$ cat src/rtl/contador_pkg.sv
// Shared definitions for the multi-channel pop counter: read FSM encoding and defaults.
// Latency: n/a (package only).
// Backpressure: n/a (package only).
package contador_pkg;

  // Default channel count and per-channel counter width
  localparam int DEF_NUM_CH = 4;
  localparam int DEF_CW     = 5;

  // Read sequencer states
  typedef enum logic {
    IDLE  = 1'b0,
    BURST = 1'b1
  } state_t;

  // Width of a channel index; never narrower than one bit
  function automatic int sel_width(input int n);
    return (n > 2) ? $clog2(n) : 1;
  endfunction

endpackage

$ cat src/rtl/contador_ch.sv
// One channel: CW-bit pop counter (wrap or saturate) with sticky overflow flag.
// Latency: count/ovf update on the rising edge after inc/clr.
// Backpressure: none; every inc is counted.
module contador_ch
  import contador_pkg::*;
#(
  parameter int CW = DEF_CW
) (
  input  logic          clk,
  input  logic          reset_L,
  input  logic          inc,
  input  logic          clr,
  input  logic          sat,
  output logic [CW-1:0] count,
  output logic          ovf
);

  logic at_max;
  logic ovf_evt;

  assign at_max  = &count;
  assign ovf_evt = inc & at_max;

  // Counter and sticky flag; a clear restarts from this cycle's pop and keeps a same-cycle overflow
  always_ff @(posedge clk or negedge reset_L) begin
    if (!reset_L) begin
      count <= '0;
      ovf   <= 1'b0;
    end else if (clr) begin
      count <= inc ? CW'(1) : '0;
      ovf   <= ovf_evt;
    end else begin
      if (inc && !(at_max && sat)) begin
        count <= count + 1'b1;
      end
      ovf <= ovf | ovf_evt;
    end
  end

endmodule

$ cat src/rtl/contador_param.sv
// NUM_CH pop counters with a registered single/burst read port and optional clear-on-read.
// Latency: response registered at the edge sampling the request; burst reads one channel per cycle.
// Backpressure: requests are dropped (not queued) while a burst is running.
module contador_param
  import contador_pkg::*;
#(
  parameter  int NUM_CH = DEF_NUM_CH,
  parameter  int CW     = DEF_CW,
  localparam int SEL_W  = sel_width(NUM_CH)
) (
  input  logic              clk,
  input  logic              reset_L,
  input  logic [NUM_CH-1:0] pop,
  input  logic              request,
  input  logic [SEL_W-1:0]  sel,
  input  logic              burst,
  input  logic              clr_on_rd,
  input  logic              sat_mode,
  output logic [CW-1:0]     contador,
  output logic [SEL_W-1:0]  ch_id,
  output logic              ovf,
  output logic              valid,
  output logic              busy
);

  localparam logic [SEL_W-1:0] LAST_CH = SEL_W'(NUM_CH - 1);

  state_t             state;
  state_t             state_nxt;
  logic [SEL_W-1:0]   ptr;
  logic               burst_go;
  logic               rd_en;
  logic [SEL_W-1:0]   rd_idx;
  logic [NUM_CH-1:0]  clr_vec;
  logic [CW-1:0]      cnt_arr [NUM_CH];
  logic [NUM_CH-1:0]  ovf_vec;
  logic [CW-1:0]      mux_cnt;
  logic               mux_ovf;

  // A burst starting at the last channel is just a single read, so it never enters BURST
  assign burst_go = (state == IDLE) & request & burst & (sel < LAST_CH);

  genvar g;
  generate
    for (g = 0; g < NUM_CH; g++) begin : g_ch
      contador_ch #(.CW(CW)) u_ch (
        .clk     (clk),
        .reset_L (reset_L),
        .inc     (pop[g]),
        .clr     (clr_vec[g]),
        .sat     (sat_mode),
        .count   (cnt_arr[g]),
        .ovf     (ovf_vec[g])
      );
    end
  endgenerate

  // FSM state register
  always_ff @(posedge clk or negedge reset_L) begin
    if (!reset_L) begin
      state <= IDLE;
    end else begin
      state <= state_nxt;
    end
  end

  // FSM next state: leave BURST once the last channel has been read
  always_comb begin
    state_nxt = state;
    case (state)
      IDLE:    if (burst_go) state_nxt = BURST;
      BURST:   if (ptr == LAST_CH) state_nxt = IDLE;
      default: state_nxt = IDLE;
    endcase
  end

  // FSM outputs: which channel is read this edge, if any
  always_comb begin
    rd_en  = 1'b0;
    rd_idx = sel;
    case (state)
      IDLE: begin
        rd_en  = request;
        rd_idx = sel;
      end
      BURST: begin
        rd_en  = 1'b1;
        rd_idx = ptr;
      end
      default: begin
        rd_en  = 1'b0;
        rd_idx = sel;
      end
    endcase
  end

  // Channel mux and clear decode; an out-of-range index selects nothing and reads as zero
  always_comb begin
    mux_cnt = '0;
    mux_ovf = 1'b0;
    clr_vec = '0;
    for (int i = 0; i < NUM_CH; i++) begin
      if (rd_idx == SEL_W'(i)) begin
        mux_cnt    = cnt_arr[i];
        mux_ovf    = ovf_vec[i];
        clr_vec[i] = rd_en & clr_on_rd;
      end
    end
  end

  // Burst pointer: next channel to read while in BURST
  always_ff @(posedge clk or negedge reset_L) begin
    if (!reset_L) begin
      ptr <= '0;
    end else if (burst_go) begin
      ptr <= sel + 1'b1;
    end else if (state == BURST) begin
      ptr <= ptr + 1'b1;
    end
  end

  // Response registers: load on a read, otherwise hold data and drop valid
  always_ff @(posedge clk or negedge reset_L) begin
    if (!reset_L) begin
      contador <= '0;
      ch_id    <= '0;
      ovf      <= 1'b0;
      valid    <= 1'b0;
      busy     <= 1'b0;
    end else begin
      valid <= rd_en;
      busy  <= (state == BURST);
      if (rd_en) begin
        contador <= mux_cnt;
        ch_id    <= rd_idx;
        ovf      <= mux_ovf;
      end
    end
  end

endmodule

$ cat config.mk
export PLATFORM = ihp-sg13g2
export DESIGN_NAME = contador_param
export DESIGN_NICKNAME = d
export VERILOG_FILES = /design/src/rtl/contador_pkg.sv /design/src/rtl/contador_ch.sv /design/src/rtl/contador_param.sv
export SDC_FILE = /design/constraint.sdc
export NUM_CORES = 1
export LEC_CHECK = 0
export ABC_CLOCK_PERIOD_IN_PS = 1100
export BUFFER_PORTS_ARGS = -buffer_cell sg13g2_buf_2
export CAP_MARGIN = 20
export CORE_UTILIZATION = 56
export CTS_CLUSTER_SIZE = 8
export DETAILED_ROUTE_END_ITERATION = 16
export PLACE_DENSITY = 0.78
export REMOVE_ABC_BUFFERS = 1
export SYNTH_ARGS = -nofsm -noshare
export SYNTH_HDL_FRONTEND = slang
export SYNTH_SLANG_ARGS = --single-unit
export TNS_END_PERCENT = 30
$ cat constraint.sdc
create_clock -name clk -period 1.1 [get_ports clk]
set_input_delay 0.165 -clock clk [delete_from_list [all_inputs] [get_ports clk]]
set_output_delay 0.165 -clock clk [all_outputs]
set_load 0.01 [all_outputs]
==> results of run 1 <==
==> registers in the layout (all words and copies together), names as in the netlist <==
signal           count
valid                1
state                1
g_ch.u_ch.ovf        4
g_ch.u_ch.count     20
ch_id                2
busy                 1
ptr                  2
ovf                  1
contador             5
==> path summary, 6_finish.rpt <==
kind	from	to	slack (ns)	depth (start not counted)
min reg2reg	state	busy	0.26	0
max reg2reg	ptr[1]	g_ch[3].u_ch.count[0]	0.08	5
min in group asynchronous	reset_L	g_ch[0].u_ch.count[3]	0.19	1
max in group asynchronous	reset_L	ch_id[1]	0.61	2
max	ptr[1]	g_ch[3].u_ch.count[0]	0.08	5
min	pop[1]	g_ch[1].u_ch.count[0]	0.13	3
==> power by group <==
group	internal, W	total, W	switching [W]
registers	0.00256	0.00290	0.000333
clock network	0.000308	0.000614	0.000306
logic	0.000780	0.00151	0.000730
total	0.00365	0.00502	0.00137
==> metal layers <==
layer   part of all wire, %  GRT usage, %
Metal5                    0             0
Metal4                  1.9             0
Metal3                   43          9.77
Metal2                   55          18.5
==> worst max-delay path, cell delays in order, from the launching register on <==
cell and delay (ns):
dfrbpq_1 0.24, mux2_1 0.18, nand4_1 0.20, buf_1 0.14, nand3_1 0.05, nor2b_1 0.10
==> synth_stat cells (all sizes together) (7+ instances only) <==
library cell,count
dfrbpq,37
o21ai,21
and2,10
nor2b,8
nand3,7
nor2,13
buf,12
nand2,12
a22oi,9
inv,18
a21oi,16
mux2,19
==> per-stage QoR <==
stage	area, um2	instances	util (%)
2_1_floorplan	3580	210	-
3_3_place_gp	3960	255	61.5
3_5_place_dp	3960	255	61.5
4_1_cts	4110	267	63.8
5_1_grt	4120	267	64.0
6_report	4120	267	64.0
==> cell type report <==
type	count	share of cell area, %
Sequential cell	37	44.0
Inverter	18	2.42
Multi-Input combinational cell	155	40.6
Clock buffer	9	3.17
Clock inverter	3	0.396
Timing Repair Buffer	45	9.42
==> cells by family (layout without fill, tap and decap cells) <==
group                     after synthesis  count (layout)  share of synthesized area, %
DFF                                    37              37                          48.4
muxes                                  19              19                          9.25
and+or+nand+nor                        78              78                          19.3
AOI/OAI and AO/OA                      57              57                          15.6
buffers and inverters                  30              75                          7.07
xor gates and xnor gates                1               1                         0.387
==> timing repair <==
item	CTS	global route
endpoints found under the setup margin	0	14
resized for setup	0	6
endpoints found under the hold margin	0	0
==> flow_summary.toml, run 1 <==
[clocking]
htreeDepth = 3
cts_tree = "built"
clk_path_buf_depth = 2
cts_root_buf = "buf_4"
clkTransAtPathRegs_ns = 0.04
postCtsSetupBuffers = 0
insertion_delay_ns = 0.22
cts_buffers = 9
cts.sinks = 37
ctsHoldBuffers = 0

[detailed_routing]
vias_per_cell = 6.33
wl_metal3_um = 2650
dr_wl_metal4_um = 120
drt.antenna.violating_nets = 0
metal2_length_um = 3430
routed_wl_um = 6200
detail_route.iter0.violations = 98
wl_per_cell_um = 23.2
vias = 1690
drc = 0
drt_pass1_iterations = 4

[logic_synthesis]
syn-instance-count = 222
synth_ff_type = "dfrbpq_1"
avgSynthCellArea_um2 = 16.9
netlist_area_um2 = 3750
ys_ff_latch = 37
yosysSeqAreaShare_pct = 48.4
ys_types = 29
synth_area_leaders = "dfrbpq_1, mux2_1, o21ai_1"
ys_warn_count = 1
synth_area_leader_cell = "dfrbpq_1"
yosysTopAreaCellShare_pct = 48.4

[timing]
grt_setup_unrepaired = "false"
drv_fanout = 0
setup_viol = 0
period_share_pct = 93.0
worstMarginPinSlew_ns = 0.234
fin_worst_skew_ns = 0.00618
slew_violations = 0
relSlewSlack_pct = 90.7
hold_viol = 0
whs_ns = 0.133
setup-tns-final_ns = 0
worst_slack_ns = 0.0766
max_freq_ghz = 0.977
period_needed_ns = 1.02

[min_path]
hold_class = "input port to register"

[critical_path]
worst-path-max-fanout = 6
end_kind = "register"
worst-setup-path-type = "register to register"
required_ns = 1.20
cp-start-kind = "register"
worstPathArrival_ns = 1.12

[place]
post-dp-hpwl_um = 4760
portBuffers = 21
preCtsSetupSlack_ns = 0.0591
gp_congestion = 0.460

[final_layout]
final_nets = 278
multi_input_area_um2 = 1670
mostFrequentLayoutCell = "dfrbpq_1"
register_area_um2 = 1810
final_cell_mix = "dfrbpq_1, buf_2, o21ai_1"
nFillCells = 320
num_antenna_cells = 0
areaGrowthSynthToFinish_pct = 9.98
drive_gt1_share_pct = 15.7

[floorplan]
core-area_um2 = 6440
initial_utilization_pct = 58.2
ios = 22
die_h_um = 117
die_w_um = 117
n_tap_cell = 0
rows = 21
dieArea_um2 = 13600

[power_and_ir_drop]
p_leak_nw = 168
power_density_nw_per_um2 = 1220
irDropWorstVdd_mv = 8.71
p_total_w = 0.00502

[global_route]
gr-usage-all-layers_pct = 6.76
grt_pass1_wl_um = 10200
grt_pass1_vias = 1648
grt_max_degree = 9
overflow = 0
antenna_found_initial = 0

[run_status]
outcome = "finished clean"

[job]
drv_cap = 0
Power figures use the tool's default switching activity.
==> run 2, diff against run 1 <==
--- a/config.mk
+++ b/config.mk
@@ -13,6 +13,7 @@
 export DETAILED_ROUTE_END_ITERATION = 16
 export PLACE_DENSITY = 0.78
 export REMOVE_ABC_BUFFERS = 1
+export SETUP_SLACK_MARGIN = 0.2
 export SYNTH_ARGS = -nofsm -noshare
 export SYNTH_HDL_FRONTEND = slang
 export SYNTH_SLANG_ARGS = --single-unit
==> flow_summary.toml, run 2 (synthesis results as in run 1) <==
[critical_path]
r2r-end = "g_ch[3].u_ch.count[0]"
cpPeakStageDelay_ns = 0.22
required_ns = 1.20
path_cells = "mux2_2, nand4_1, buf_2, nand3_1, nor2b_1"
worstPathArrival_ns = 1.08
cp_num_buf_inv = 1
path_delay_family = "simple AND/OR/NAND/NOR gates"
crit_end = "g_ch[3].u_ch.count[0]"
worst-path-max-fanout = 5
slowest_stage = "dfrbpq_2"
end_kind = "register"
cp_num_cells = 5
r2r_start = "state"
worst_r2r_path_depth = 5
worst-setup-path-type = "register to register"
rrSetupSlack_ns = 0.12
cp-start-kind = "register"
cp-startpoint = "state"

[global_route]
overflow = 0
grt_max_degree = 9
gr-usage-all-layers_pct = 7.01
antenna_found_initial = 0
grt_pass1_vias = 1694
grt_pass1_wl_um = 10600

[power_and_ir_drop]
p_leak_nw = 161
switching_share_pct = 27.6
pwr-share-comb_pct = 32.5
power_switching_w = 0.00144
power_density_nw_per_um2 = 1220
p_seq_share_pct = 55.8
p_int_w = 0.00378
clockPowerShare_pct = 11.7
irDropWorstVdd_mv = 6.17

[timing]
fin_worst_skew_ns = 0.00689
worst_slack_ns = 0.120
relSlewSlack_pct = 90.5
max_freq_ghz = 1.02
period_share_pct = 89.1
grt_setup_unrepaired = "true"
whs_ns = 0.135
hold_viol = 0
drv_fanout = 0
worstMarginPinSlew_ns = 0.237
period_needed_ns = 0.980
setup_viol = 0
slew_violations = 0

[clocking]
clk_path_buf_depth = 2
cts_buffers = 9
cts.sinks = 37
cts_root_buf = "buf_4"
cts_tree = "built"
ctsHoldBuffers = 0
insertion_delay_ns = 0.22
htreeDepth = 3
clkTransAtPathRegs_ns = 0.04

[final_layout]
final_nets = 290
areaGrowthSynthToFinish_pct = 13.8
largest_register = "g_ch.u_ch.count"
final_cell_mix = "dfrbpq_1, buf_2, buf_1"
drive_gt1_share_pct = 20.1
num_antenna_cells = 0
mostFrequentLayoutCell = "dfrbpq_1"
largest_reg_flops = 20
reg.largest.list = "g_ch.u_ch.count: 20 flops, contador: 5 flops, g_ch.u_ch.ovf: 4 flops"

[floorplan]
n_tap_cell = 0
initial_utilization_pct = 58.2
rows = 21
core-area_um2 = 6440
die_h_um = 117
ios = 22
die_w_um = 117
dieArea_um2 = 13600

[detailed_routing]
metal2_length_um = 3670
drt_pass1_iterations = 4
dr_wl_metal4_um = 192
drc = 0
routed_wl_um = 6590
wl_per_cell_um = 23.6
vias = 1778
drt.antenna.violating_nets = 0
vias_per_cell = 6.37
wl_metal3_um = 2720
detail_route.iter0.violations = 84

[place]
preCtsSetupSlack_ns = 0.0591
post-dp-hpwl_um = 4760
portBuffers = 21
gp_congestion = 0.460

[job]
drv_cap = 0

[min_path]
hold_class = "input port to register"

[run_status]
outcome = "finished clean"
-- run 2: final cells by class --
cell class              count  area (um2)
multi-input cells         155        1690
clock buffers               9         131
repair buffers             57         504
clock inverters             3        16.3
flip-flops and latches     37        1820
inverters                  18        99.8
fillers                   314        2180
-- run 2: worst min path at each step --
stage | to | from | cells after the start
after CTS | g_ch[3].u_ch.count[0] | pop[3] | 3
after global routing | g_ch[1].u_ch.count[0] | pop[1] | 3
after global placement | busy | state | 0
after detailed placement | busy | state | 0
after floorplan | busy | reset_L | 0
final | g_ch[1].u_ch.count[0] | pop[1] | 3
-- run 2: worst register-to-register path: cells and delay by family, from the launching register on --
family	cells	stage delay, ns
muxes	1	0.17
and+or+nand+nor	3	0.32
DFF	1	0.22
buffers and inverters	1	0.14
-- run 2: what timing repair did --
action	in CTS	in global routing
pin swaps	4	4
gates resized for setup	15	6
setup buffers	7	5
endpoints found under the hold margin	0	0
setup endpoints to repair	30	31
-- run 2: metrics by stage --
stage          util, %  cells  setup TNS, ns  power, W  cell area, um2
2_1_floorplan        -    210         -0.722   0.00384            3580
3_3_place_gp      61.5    255              0   0.00437            3960
3_5_place_dp      61.5    255              0   0.00440            3960
4_1_cts           65.2    274              0   0.00514            4200
5_1_grt           66.2    279              0   0.00553            4260
6_report          66.2    279              0   0.00522            4260
-- run 2: routing by layer --
layer,up-vias,GRT usage (%),part of all wire (%)
Metal1,927,-,-
Metal2,802,19.4,56
Metal3,49,9.90,41
Metal4,0,0,2.9
Metal5,-,0,0
-- run 2: power groups by stage --
stage | clock [W] | sequential [W] | combinational, W
after CTS | 0.000625 | 0.00291 | 0.00160
after detailed placement | 0 | 0.00292 | 0.00148
after global placement | 0 | 0.00291 | 0.00146
final | 0.000612 | 0.00291 | 0.00170
after global routing | 0.000689 | 0.00296 | 0.00188
after floorplan | 0 | 0.00288 | 0.000960
